[config.mk]
export PLATFORM = ihp-sg13g2
export DESIGN_NAME = jk_updn_counter_flat
export DESIGN_NICKNAME = d
export VERILOG_FILES = /design/src/rtl/jk_updn_counter_pkg.sv /design/src/rtl/jk_updn_counter_if.sv /design/src/rtl/jk_updn_counter_jk_cell.sv /design/src/rtl/jk_updn_counter.sv /design/src/flat_wrapper.sv
export SDC_FILE = /design/constraint.sdc
export NUM_CORES = 1
export LEC_CHECK = 0
export BUFFER_PORTS_ARGS = -buffer_cell sg13g2_buf_2
export CORE_AREA = 18 18 81 84
export DETAILED_ROUTE_END_ITERATION = 10
export DIE_AREA = 0 0 99 102
export PLACE_DENSITY_LB_ADDON = 0.12
export SYNTH_ARGS = -nofsm -noshare
export SYNTH_HDL_FRONTEND = slang
export SYNTH_HIERARCHICAL = 1
export SYNTH_SLANG_ARGS = --single-unit
[constraint.sdc]
create_clock -name clk -period 2.41 [get_ports clk]
set_input_delay 0.482 -clock clk [delete_from_list [all_inputs] [get_ports clk]]
set_output_delay 0.482 -clock clk [all_outputs]
set_load 0.01 [all_outputs]
[src/rtl/jk_updn_counter_pkg.sv]
// jk_updn_counter shared package:
// JK excitation codes and the default counter width.
package jk_updn_counter_pkg;

  localparam int WIDTH_DEF = 4;

  localparam logic [1:0] JK_HOLD = 2'b00;
  localparam logic [1:0] JK_CLR  = 2'b01;
  localparam logic [1:0] JK_SET  = 2'b10;
  localparam logic [1:0] JK_TGL  = 2'b11;

endpackage

[src/rtl/jk_updn_counter_if.sv]
// jk_updn_counter bus: controls (en, up_dn, load, din, modulus) in,
// state (q, qb), per-bit excitation (jk_out) and terminal count (tc) out.
interface jk_updn_counter_if
  import jk_updn_counter_pkg::*;
#(
  parameter int WIDTH = WIDTH_DEF
);

  logic               en;
  logic               up_dn;
  logic               load;
  logic [WIDTH-1:0]   din;
  logic [WIDTH-1:0]   modulus;
  logic [WIDTH-1:0]   q;
  logic [WIDTH-1:0]   qb;
  logic [2*WIDTH-1:0] jk_out;
  logic               tc;

  modport master (
    output en, up_dn, load, din, modulus,
    input  q, qb, jk_out, tc
  );

  modport slave (
    input  en, up_dn, load, din, modulus,
    output q, qb, jk_out, tc
  );

endinterface

[src/rtl/jk_updn_counter_jk_cell.sv]
// jk_cell: one JK flip-flop, async active-high reset to q = 0.
// Ports: clk, rst, jk[1:0] = {J,K}, q, qb = ~q.
module jk_cell
  import jk_updn_counter_pkg::*;
(
  input  logic       clk,
  input  logic       rst,
  input  logic [1:0] jk,
  output logic       q,
  output logic       qb
);

  logic r_q;

  always_ff @(posedge clk or posedge rst) begin
    if (rst) begin
      r_q <= 1'b0;
    end else begin
      unique case (jk)
        JK_HOLD: r_q <= r_q;
        JK_CLR:  r_q <= 1'b0;
        JK_SET:  r_q <= 1'b1;
        JK_TGL:  r_q <= ~r_q;
      endcase
    end
  end

  assign q  = r_q;
  assign qb = ~r_q;

endmodule

[src/rtl/jk_updn_counter.sv]
// jk_updn_counter: modulo-N up/down counter built from JK cells.
// Ports: clk, rst (async, active high), bus (slave modport).
module jk_updn_counter
  import jk_updn_counter_pkg::*;
#(
  parameter int WIDTH = WIDTH_DEF
)(
  input  logic              clk,
  input  logic              rst,
  jk_updn_counter_if.slave  bus
);

  logic [WIDTH-1:0]   w_q;
  logic [WIDTH-1:0]   w_qb;
  logic [WIDTH-1:0]   w_next;
  logic [WIDTH-1:0]   w_nm1;
  logic [2*WIDTH-1:0] w_jk;
  logic               w_wrap;
  logic               w_up;
  logic               w_dn;
  logic               r_tc;

  assign w_up = !bus.load && bus.en && bus.up_dn;
  assign w_dn = !bus.load && bus.en && !bus.up_dn;

  // modulus 0 means 2^WIDTH, so N-1 falls out as all ones.
  assign w_nm1 = bus.modulus - WIDTH'(1);

  always_comb begin
    w_next = w_q;
    w_wrap = 1'b0;
    unique case (1'b1)
      bus.load: w_next = bus.din;
      w_up: begin
        if (w_q >= w_nm1) begin
          w_next = '0;
          w_wrap = 1'b1;
        end else begin
          w_next = w_q + WIDTH'(1);
        end
      end
      w_dn: begin
        if (w_q == '0) begin
          w_next = w_nm1;
          w_wrap = 1'b1;
        end else if (bus.modulus != '0 &&
                     w_q >= bus.modulus) begin
          // out-of-range after a load: clamp, not a wrap
          w_next = w_nm1;
        end else begin
          w_next = w_q - WIDTH'(1);
        end
      end
      default: ;
    endcase
  end

  always_comb begin
    w_jk = '0;
    for (int i = 0; i < WIDTH; i++) begin
      w_jk[2*i +: 2] = (w_next[i] ^ w_q[i]) ? JK_TGL : JK_HOLD;
    end
  end

  for (genvar g = 0; g < WIDTH; g++) begin : g_cell
    jk_cell u_cell (
      .clk (clk),
      .rst (rst),
      .jk  (w_jk[2*g +: 2]),
      .q   (w_q[g]),
      .qb  (w_qb[g])
    );
  end

  always_ff @(posedge clk or posedge rst) begin
    if (rst) begin
      r_tc <= 1'b0;
    end else begin
      r_tc <= w_wrap;
    end
  end

  assign bus.q      = w_q;
  assign bus.qb     = w_qb;
  assign bus.jk_out = w_jk;
  assign bus.tc     = r_tc;

endmodule
[src/flat_wrapper.sv]
// flat-port wrapper written by rule: the top's interface ports become plain ports
module jk_updn_counter_flat import jk_updn_counter_pkg::*;
#(
  parameter int WIDTH = WIDTH_DEF
)
  (clk, rst, bus_en, bus_up_dn, bus_load, bus_din, bus_modulus, bus_q, bus_qb, bus_jk_out, bus_tc);
  jk_updn_counter_if #(.WIDTH(WIDTH)) bus_i ();
  input  logic clk;
  input  logic rst;
  input wire logic [$bits(bus_i.en)-1:0] bus_en;
  input wire logic [$bits(bus_i.up_dn)-1:0] bus_up_dn;
  input wire logic [$bits(bus_i.load)-1:0] bus_load;
  input wire logic [$bits(bus_i.din)-1:0] bus_din;
  input wire logic [$bits(bus_i.modulus)-1:0] bus_modulus;
  output wire logic [$bits(bus_i.q)-1:0] bus_q;
  output wire logic [$bits(bus_i.qb)-1:0] bus_qb;
  output wire logic [$bits(bus_i.jk_out)-1:0] bus_jk_out;
  output wire logic [$bits(bus_i.tc)-1:0] bus_tc;
  assign bus_i.en = bus_en;
  assign bus_i.up_dn = bus_up_dn;
  assign bus_i.load = bus_load;
  assign bus_i.din = bus_din;
  assign bus_i.modulus = bus_modulus;
  assign bus_q = bus_i.q;
  assign bus_qb = bus_i.qb;
  assign bus_jk_out = bus_i.jk_out;
  assign bus_tc = bus_i.tc;
  jk_updn_counter #(.WIDTH(WIDTH)) u_core (.clk(clk), .rst(rst), .bus(bus_i));
endmodule
==> report_table.html, run 1 <==
<table>
<tr><th>Metric</th><th>Value</th></tr>
<tr><th colspan="2">Outcome</th></tr>
<tr><td>Status</td><td>completed</td></tr>
<tr><th colspan="2">CTS</th></tr>
<tr><td>TritonCTS Buffers</td><td>3</td></tr>
<tr><td>H-Tree Level Count</td><td>1</td></tr>
<tr><td>Number of sinks driven by the clock tree</td><td>5</td></tr>
<tr><td>Clock Latency Late Sink</td><td>~140 ps</td></tr>
<tr><td>Clock transition time at the flip-flop clock pins of the worst setup and hold paths</td><td>40 ps</td></tr>
<tr><td>CTS root buf</td><td>buf_2</td></tr>
<tr><td>Max Root-Sink Buffers</td><td>2</td></tr>
<tr><td>Count of hold-fix buffers inserted at cts</td><td>0</td></tr>
<tr><td>TritonCTS clock tree</td><td>built</td></tr>
<tr><th colspan="2">Floorplanning</th></tr>
<tr><td>Die Outline Area</td><td>just over 10000 µm²</td></tr>
<tr><td>DIE WIDTH</td><td>99 µm</td></tr>
<tr><td>Count of inserted tapcells</td><td>0</td></tr>
<tr><td>Number of placed I/O pins</td><td>30</td></tr>
<tr><td>Effective utilization at floorplan</td><td>0.359</td></tr>
<tr><td>Core region area</td><td>4010 µm²</td></tr>
<tr><td>Number of rows in the core area</td><td>17</td></tr>
<tr><td>Die boundary height</td><td>102 µm</td></tr>
<tr><th colspan="2">STA</th></tr>
<tr><td>Setup Skew</td><td>approximately 4.8 ps</td></tr>
<tr><td>Final cycle utilization of the critical path</td><td>0.935</td></tr>
<tr><td>Sum Neg Setup Slack</td><td>0 ps</td></tr>
<tr><td>Transition time of the tightest slew-check pin</td><td>between 300 and 400 ps</td></tr>
<tr><td>Final worst path period need</td><td>between 2000 and 2500 ps</td></tr>
<tr><td>Slew Limit Fails</td><td>0</td></tr>
<tr><td>Number of max-fanout violations in the final report</td><td>0</td></tr>
<tr><td>Maximum achievable frequency</td><td>0.444 GHz</td></tr>
<tr><td>Slew HR</td><td>0.876</td></tr>
<tr><td>Number of endpoints failing setup at the final stage</td><td>0</td></tr>
<tr><td>Final Hold Fails</td><td>0</td></tr>
<tr><td>Setup repair after global routing missed its margin</td><td>false</td></tr>
<tr><th colspan="2">Global route</th></tr>
<tr><td>Final global-route overflow total</td><td>0</td></tr>
<tr><td>Initial antenna violation count</td><td>0</td></tr>
<tr><td>Largest net degree at the start of global routing</td><td>9</td></tr>
<tr><td>Vias in the first global route</td><td>approximately 960</td></tr>
<tr><td>Global-route usage over all layers</td><td>0.0513</td></tr>
<tr><td>First-pass GRT wire length</td><td>around 6000 µm</td></tr>
<tr><th colspan="2">Layout</th></tr>
<tr><td>Core Util, Final</td><td>0.434</td></tr>
<tr><td>Number of nets in the final layout</td><td>180</td></tr>
<tr><td>Share of post-route cells with drive strength above 1</td><td>0.271</td></tr>
<tr><td>Antenna diode instance count</td><td>0</td></tr>
<tr><td>Filler instances</td><td>286</td></tr>
<tr><td>Area Overhead vs Synth</td><td>20.8%</td></tr>
<tr><th colspan="2">Synth</th></tr>
<tr><td>Syn avg cell area</td><td>around 11 µm²</td></tr>
<tr><td>Post-synthesis cell area</td><td>1440 µm²</td></tr>
<tr><td>Syn_nets</td><td>140</td></tr>
<tr><td>Number of synthesis warnings</td><td>8</td></tr>
<tr><td>Part of the Yosys area used for sequential elements</td><td>0.170</td></tr>
<tr><td>Synth unique cells</td><td>31</td></tr>
<tr><td>Number of register bits inferred by synthesis</td><td>5</td></tr>
<tr><td>Cell count after synthesis</td><td>127</td></tr>
<tr><th colspan="2">Setup path</th></tr>
<tr><td>Category of the worst setup path launch point</td><td>input pin</td></tr>
<tr><td>Critical path class</td><td>input pin to primary output</td></tr>
<tr><td>Endpoint arrival time on the critical path</td><td>about 1800 ps</td></tr>
<tr><td>Endpoint class of the critical path</td><td>primary output</td></tr>
<tr><td>Worst endpoint required time</td><td>1930 ps</td></tr>
<tr><td>Critical path fanouts, max</td><td>8</td></tr>
<tr><th colspan="2">Placement</th></tr>
<tr><td>Number of buffer cells added on primary ports</td><td>29</td></tr>
<tr><td>HPWL after DPL</td><td>3030 µm</td></tr>
<tr><td>Routability cong.</td><td>about 0.47</td></tr>
<tr><th colspan="2">Job</th></tr>
<tr><td>Maximum capacitance violations</td><td>0</td></tr>
<tr><th colspan="2">Routing</th></tr>
<tr><td>Mean number of vias per cell</td><td>5.86</td></tr>
<tr><td>Number of violations reported at the end of detailed-routing iteration 0</td><td>between 40 and 50</td></tr>
<tr><td>Total DRC errors in the routed layout</td><td>0</td></tr>
<tr><td>Via Count</td><td>between 900 and 1000</td></tr>
<tr><td>Number of nets still failing antenna checks after routing</td><td>0</td></tr>
<tr><td>Final WL</td><td>3590 µm</td></tr>
<tr><td>First-pass DRT Iterations</td><td>5</td></tr>
<tr><td>Wire per inst</td><td>around 22 µm</td></tr>
<tr><th colspan="2">Power and ir drop</th></tr>
<tr><td>Power density over the cells</td><td>431 nW/µm²</td></tr>
<tr><td>Total Power Consumption</td><td>0.749 mW</td></tr>
<tr><td>Max IR drop VDD</td><td>1590 µV</td></tr>
<tr><td>Total leakage power</td><td>143 nW</td></tr>
<tr><th colspan="2">Hold path</th></tr>
<tr><td>Worst min-delay path class</td><td>register to register</td></tr>
</table>
## layer usage
layer / share of wire / GRT usage / wire length [µm]
Metal2: 0.53 / 0.136 / 1910
Metal3: 0.45 / 0.0754 / 1620
Metal4: 0.020 / 0 / 71
Metal5: 0 / 0 / 0
## where the power goes
part           switching (mW)  internal [mW]
logic                   0.275          0.221
clock network          0.0213         0.0256
registers              0.0432          0.162
total                   0.340          0.409
## cells in the mapped netlist, drive strengths merged
master / n / share of area
a21o: 1 / 0.0088
nor2: 17 / 0.096
nand2: 6 / 0.030
dfrbpq: 5 / 0.17
and2: 3 / 0.019
mux2: 1 / 0.013
a22oi: 1 / 0.0075
nand3: 4 / 0.025
a221oi: 7 / 0.071
nor4: 3 / 0.030
nand4: 1 / 0.0076
or2: 4 / 0.025
xor2: 1 / 0.010
buf: 11 / 0.084
o21ai: 12 / 0.076
nor3: 5 / 0.031
a21oi: 12 / 0.091
nor2b: 5 / 0.031
nand3b: 2 / 0.018
xnor2: 3 / 0.030
nand2b: 9 / 0.060
inv: 14 / 0.065
## registers in the layout, summed over array words and instances (netlist names)
register                flops
u_core/g_cell.u_cell/q      4
u_core/bus.tc               1
## per-stage QoR
stage | std cells | setup WS (ps) | hold WS [ps] | instance area [µm²]
floorplan | 127 | 234 | 342 | 1440
global placement | 158 | 147 | 483 | 1680
detailed placement | 158 | 102 | 485 | 1680
CTS | 162 | 98.8 | 499 | 1710
global route | 166 | 5.64 | 537 | 1740
finish | 166 | 158 | 501 | 1740
## what timing repair did
item                                    4_1_cts  5_1_grt
gates resized for setup                       0        0
endpoints found under the setup margin        0        6
setup buffers                                 0        4
## worst paths after layout
path,slack (ps),startpoint,depth (start not counted),endpoint
max in group asynchronous,1820,rst,2,u_core/bus.tc$_DFF_PP0_
setup / recovery,160,bus_modulus[1],9,bus_jk_out[4]
min in group asynchronous,560,rst,2,u_core/g_cell[1].u_cell/q$_DFFE_PP0N_
hold reg to reg,500,u_core/g_cell[2].u_cell/q$_DFFE_PP0N_,2,u_core/g_cell[2].u_cell/q$_DFFE_PP0N_
hold / removal,500,u_core/g_cell[2].u_cell/q$_DFFE_PP0N_,2,u_core/g_cell[2].u_cell/q$_DFFE_PP0N_
setup reg to reg,700,u_core/g_cell[0].u_cell/q$_DFFE_PP0N_,10,u_core/g_cell[3].u_cell/q$_DFFE_PP0N_
## cell families (layout without fill, tap and decap cells)
logic type / Yosys count / count (layout) / share of synthesized area
AO/OA/AOI/OAI: 33 / 33 / 0.253
XOR/XNOR: 4 / 4 / 0.0403
buffers and inverters: 25 / 64 / 0.150
flip-flops: 5 / 5 / 0.170
multiplexers: 1 / 1 / 0.0126
AND/OR/NAND/NOR: 59 / 59 / 0.374
## worst max-delay path, cell delays in order
cell and delay [ps]:
buf_2 130, or2_1 170, nor2_1 60, a221oi_1 280, o21ai_1 140, nand2b_1 60, o21ai_1 100, a221oi_1 210
buf_2 140
## cell usage in the layout, fill, tap and decap left out, types with 2 or more instances in the layout
cell type / Yosys / final
buf_2: 1 / 33
buf_1: 7 / 16
inv_1: 12 / 13
nor2_1: 13 / 13
o21ai_1: 12 / 12
nand2b_1: 8 / 8
a21oi_1: 8 / 8
a221oi_1: 7 / 7
nand2_1: 6 / 6
nor2b_1: 5 / 5
nor3_1: 5 / 5
dfrbpq_1: 5 / 5
or2_1: 4 / 4
nand3_1: 4 / 4
nor2_2: 4 / 4
a21oi_2: 4 / 4
xnor2_1: 3 / 3
and2_1: 3 / 3
nor4_1: 2 / 2
nand3b_1: 2 / 2
## cell type report
cell class | count | area, µm² | share of cell area
multi-input combinational | 97 | 980 | 0.563
timing repair buffer | 46 | 388 | 0.223
sequential | 5 | 245 | 0.141
inverter | 14 | 94.3 | 0.0542
clock buffer | 3 | 27.2 | 0.0156
clock inverter | 1 | 5.44 | 0.00313
(Power assumes the default switching activity.)
==> inputs of run 2 (changes only) <==
--- a/config.mk
+++ b/config.mk
@@ -6,9 +6,10 @@
 export NUM_CORES = 1
 export LEC_CHECK = 0
 export BUFFER_PORTS_ARGS = -buffer_cell sg13g2_buf_2
-export CORE_AREA = 18 18 81 84
+export CORE_AREA = 20 20 83 86
+export CTS_CLUSTER_DIAMETER = 150
 export DETAILED_ROUTE_END_ITERATION = 10
-export DIE_AREA = 0 0 99 102
+export DIE_AREA = 0 0 103 106
 export PLACE_DENSITY_LB_ADDON = 0.12
 export SYNTH_ARGS = -nofsm -noshare
 export SYNTH_HDL_FRONTEND = slang
==> run 2 against run 1 <==
Clock power fell by 3%. Non-clock buffer count shrank 1. Maximum frequency fell by 0.24%. Setup slack got worse by 5.5 ps. Combinational power fell by 0.8%. Sequential share of layout area grew 0.059 points. Routed wire length down 1.9%. Cell area shrank 0.42%. Cell count fell by 0.60%.
==> report_table.html, run 2 (synthesis results as in run 1) <==
<table>
<tr><th>Metric</th><th>Value</th></tr>
<tr><th colspan="2">Power and ir drop</th></tr>
<tr><td>Total leakage power</td><td>132 nW</td></tr>
<tr><td>Max IR drop VDD</td><td>1450 µV</td></tr>
<tr><td>Power share of the clock group</td><td>0.062</td></tr>
<tr><td>Int Power</td><td>0.406 mW</td></tr>
<tr><td>Power density over the cells</td><td>~430 nW/µm²</td></tr>
<tr><td>Switching part of the total power</td><td>0.450</td></tr>
<tr><td>Reg power frac</td><td>0.271</td></tr>
<tr><td>Part of the power in combinational logic</td><td>0.667</td></tr>
<tr><td>Reported net switching power</td><td>between 0.3 and 0.4 mW</td></tr>
<tr><th colspan="2">Routing</th></tr>
<tr><td>Number of nets still failing antenna checks after routing</td><td>0</td></tr>
<tr><td>Number of violations reported at the end of detailed-routing iteration 0</td><td>50</td></tr>
<tr><td>First-pass DRT Iterations</td><td>4</td></tr>
<tr><td>Mean number of vias per cell</td><td>5.75</td></tr>
<tr><td>Metal3 Wirelength</td><td>1540 µm</td></tr>
<tr><td>Final WL</td><td>~3500 µm</td></tr>
<tr><td>Metal4 wirelength from detailed routing</td><td>~38 µm</td></tr>
<tr><td>Wire length on Metal2</td><td>1940 µm</td></tr>
<tr><td>Total DRC errors in the routed layout</td><td>0</td></tr>
<tr><td>Wire per inst</td><td>21.4 µm</td></tr>
<tr><td>Via Count</td><td>between 900 and 1000</td></tr>
<tr><th colspan="2">STA</th></tr>
<tr><td>Final Hold Fails</td><td>0</td></tr>
<tr><td>Number of max-fanout violations in the final report</td><td>0</td></tr>
<tr><td>Setup Skew</td><td>2.67 ps</td></tr>
<tr><td>Maximum achievable frequency</td><td>0.443 GHz</td></tr>
<tr><td>Sum Neg Setup Slack</td><td>0 ps</td></tr>
<tr><td>Final cycle utilization of the critical path</td><td>0.937</td></tr>
<tr><td>Slew Limit Fails</td><td>0</td></tr>
<tr><td>Hold slack final</td><td>477 ps</td></tr>
<tr><td>Slew HR</td><td>0.875</td></tr>
<tr><td>Setup repair after global routing missed its margin</td><td>false</td></tr>
<tr><td>Transition time of the tightest slew-check pin</td><td>~310 ps</td></tr>
<tr><td>Number of endpoints failing setup at the final stage</td><td>0</td></tr>
<tr><td>Post-route worst setup slack</td><td>~150 ps</td></tr>
<tr><td>Final worst path period need</td><td>2260 ps</td></tr>
<tr><th colspan="2">Setup path</th></tr>
<tr><td>Critical path fanouts, max</td><td>8</td></tr>
<tr><td>Endpoint class of the critical path</td><td>primary output</td></tr>
<tr><td>Critical path class</td><td>input pin to primary output</td></tr>
<tr><td>Worst endpoint required time</td><td>1930 ps</td></tr>
<tr><td>Category of the worst setup path launch point</td><td>input pin</td></tr>
<tr><td>Endpoint arrival time on the critical path</td><td>~1800 ps</td></tr>
<tr><th colspan="2">Global route</th></tr>
<tr><td>Initial antenna violation count</td><td>0</td></tr>
<tr><td>Largest net degree at the start of global routing</td><td>9</td></tr>
<tr><td>Global-route usage over all layers</td><td>0.0470</td></tr>
<tr><td>First-pass GRT wire length</td><td>5800 µm</td></tr>
<tr><td>Vias in the first global route</td><td>roughly 960</td></tr>
<tr><td>Final global-route overflow total</td><td>0</td></tr>
<tr><th colspan="2">CTS</th></tr>
<tr><td>CTS root buf</td><td>buf_2</td></tr>
<tr><td>Count of hold-fix buffers inserted at cts</td><td>0</td></tr>
<tr><td>Clock Latency Late Sink</td><td>140 ps</td></tr>
<tr><td>TritonCTS clock tree</td><td>built</td></tr>
<tr><td>H-Tree Level Count</td><td>1</td></tr>
<tr><td>Clock transition time at the flip-flop clock pins of the worst setup and hold paths</td><td>around 40 ps</td></tr>
<tr><td>TritonCTS Buffers</td><td>3</td></tr>
<tr><td>Max Root-Sink Buffers</td><td>2</td></tr>
<tr><td>Number of sinks driven by the clock tree</td><td>5</td></tr>
<tr><th colspan="2">Floorplanning</th></tr>
<tr><td>Number of rows in the core area</td><td>16</td></tr>
<tr><td>Die Outline Area</td><td>10900 µm²</td></tr>
<tr><td>Effective utilization at floorplan</td><td>0.382</td></tr>
<tr><td>Core region area</td><td>3770 µm²</td></tr>
<tr><td>DIE WIDTH</td><td>103 µm</td></tr>
<tr><td>Number of placed I/O pins</td><td>30</td></tr>
<tr><td>Die boundary height</td><td>about 110 µm</td></tr>
<tr><td>Count of inserted tapcells</td><td>0</td></tr>
<tr><th colspan="2">Layout</th></tr>
<tr><td>Antenna diode instance count</td><td>0</td></tr>
<tr><td>Area Overhead vs Synth</td><td>20.3%</td></tr>
<tr><td>Area used by multi-input combinational logic</td><td>between 900 and 1000 µm²</td></tr>
<tr><td>Most frequent standard cell in the layout excluding fill and tap cells</td><td>buf_2</td></tr>
<tr><td>Core Util, Final</td><td>0.459</td></tr>
<tr><td>Number of flip-flops under the largest register name</td><td>4</td></tr>
<tr><td>Filler instances</td><td>approximately 260</td></tr>
<tr><td>Combined flip-flop and latch cell area</td><td>roughly 240 µm²</td></tr>
<tr><td>Number of nets in the final layout</td><td>179</td></tr>
<tr><td>Share of post-route cells with drive strength above 1</td><td>0.273</td></tr>
<tr><td>Commonest cells after routing, fill and taps aside</td><td>buf_2 (33), buf_1 (15), inv_1 (13), nor2_1 (13), o21ai_1 (12)</td></tr>
<tr><th colspan="2">Placement</th></tr>
<tr><td>Routability cong.</td><td>0.503</td></tr>
<tr><td>HPWL after DPL</td><td>slightly above 3000 µm</td></tr>
<tr><td>DP Worst Slack</td><td>between 80 and 90 ps</td></tr>
<tr><td>Number of buffer cells added on primary ports</td><td>29</td></tr>
<tr><th colspan="2">Outcome</th></tr>
<tr><td>Status</td><td>completed</td></tr>
<tr><th colspan="2">Job</th></tr>
<tr><td>Maximum capacitance violations</td><td>0</td></tr>
<tr><th colspan="2">Hold path</th></tr>
<tr><td>Worst min-delay path class</td><td>register to register</td></tr>
</table>
==> run 2: area by class of cell <==
cell class | instances | area share
Inverter | 14 | 0.0545
Multi-Input combinational cell | 97 | 0.565
Timing Repair Buffer | 45 | 0.220
Clock buffer | 3 | 0.0157
Clock inverter | 1 | 0.00314
Sequential cell | 5 | 0.141
==> run 2: worst paths after layout <==
path | cells after the start | slack, ps | endpoint | from
setup / recovery | 10 | 150 | bus_jk_out[5] | bus_modulus[1]
hold / removal | 3 | 480 | u_core/g_cell[2].u_cell/q$_DFFE_PP0N_ | u_core/g_cell[2].u_cell/q$_DFFE_PP0N_
setup reg to reg | 10 | 700 | u_core/g_cell[2].u_cell/q$_DFFE_PP0N_ | u_core/g_cell[0].u_cell/q$_DFFE_PP0N_
hold reg to reg | 3 | 480 | u_core/g_cell[2].u_cell/q$_DFFE_PP0N_ | u_core/g_cell[2].u_cell/q$_DFFE_PP0N_
max in group asynchronous | 2 | 1820 | u_core/bus.tc$_DFF_PP0_ | rst
min in group asynchronous | 2 | 570 | u_core/g_cell[0].u_cell/q$_DFFE_PP0N_ | rst
==> run 2: power by group through the flow <==
stage               Combinational [mW]  Sequential, mW  Clock [mW]
finish                           0.493           0.200      0.0456
floorplan                        0.304           0.209           0
global placement                 0.492           0.201           0
CTS                              0.495           0.201      0.0466
global route                     0.550           0.208      0.0503
detailed placement               0.493           0.202           0
==> run 2: per-stage QoR <==
step,instances,area (µm²),total power [mW]
floorplan,127,1440,0.513
global placement,160,1690,0.693
detailed placement,160,1690,0.695
CTS,164,1720,0.742
global route,165,1730,0.809
finish,165,1730,0.739
==> run 2: worst max-delay path, stage by stage <==
cell and delay [ps]:
buf_2 120, or2_1 170, nor2_1 60, a221oi_1 280, o21ai_1 160, nand2b_1 70, o21ai_1 70, a221oi_1 130
buf_2 130, buf_2 90
==> run 2: repair_timing <==
action	CTS	global route
setup buffers	0	1
endpoints found under the setup margin	0	2
resized for setup	0	0
==> run 2: per-layer routing <==
layer / vias up / track usage / share of wire
Metal5: - / 0 / 0.0026
Metal4: 4 / 0 / 0.011
Metal3: 17 / 0.0711 / 0.44
Metal2: 420 / 0.125 / 0.55
Metal1: 508 / - / -
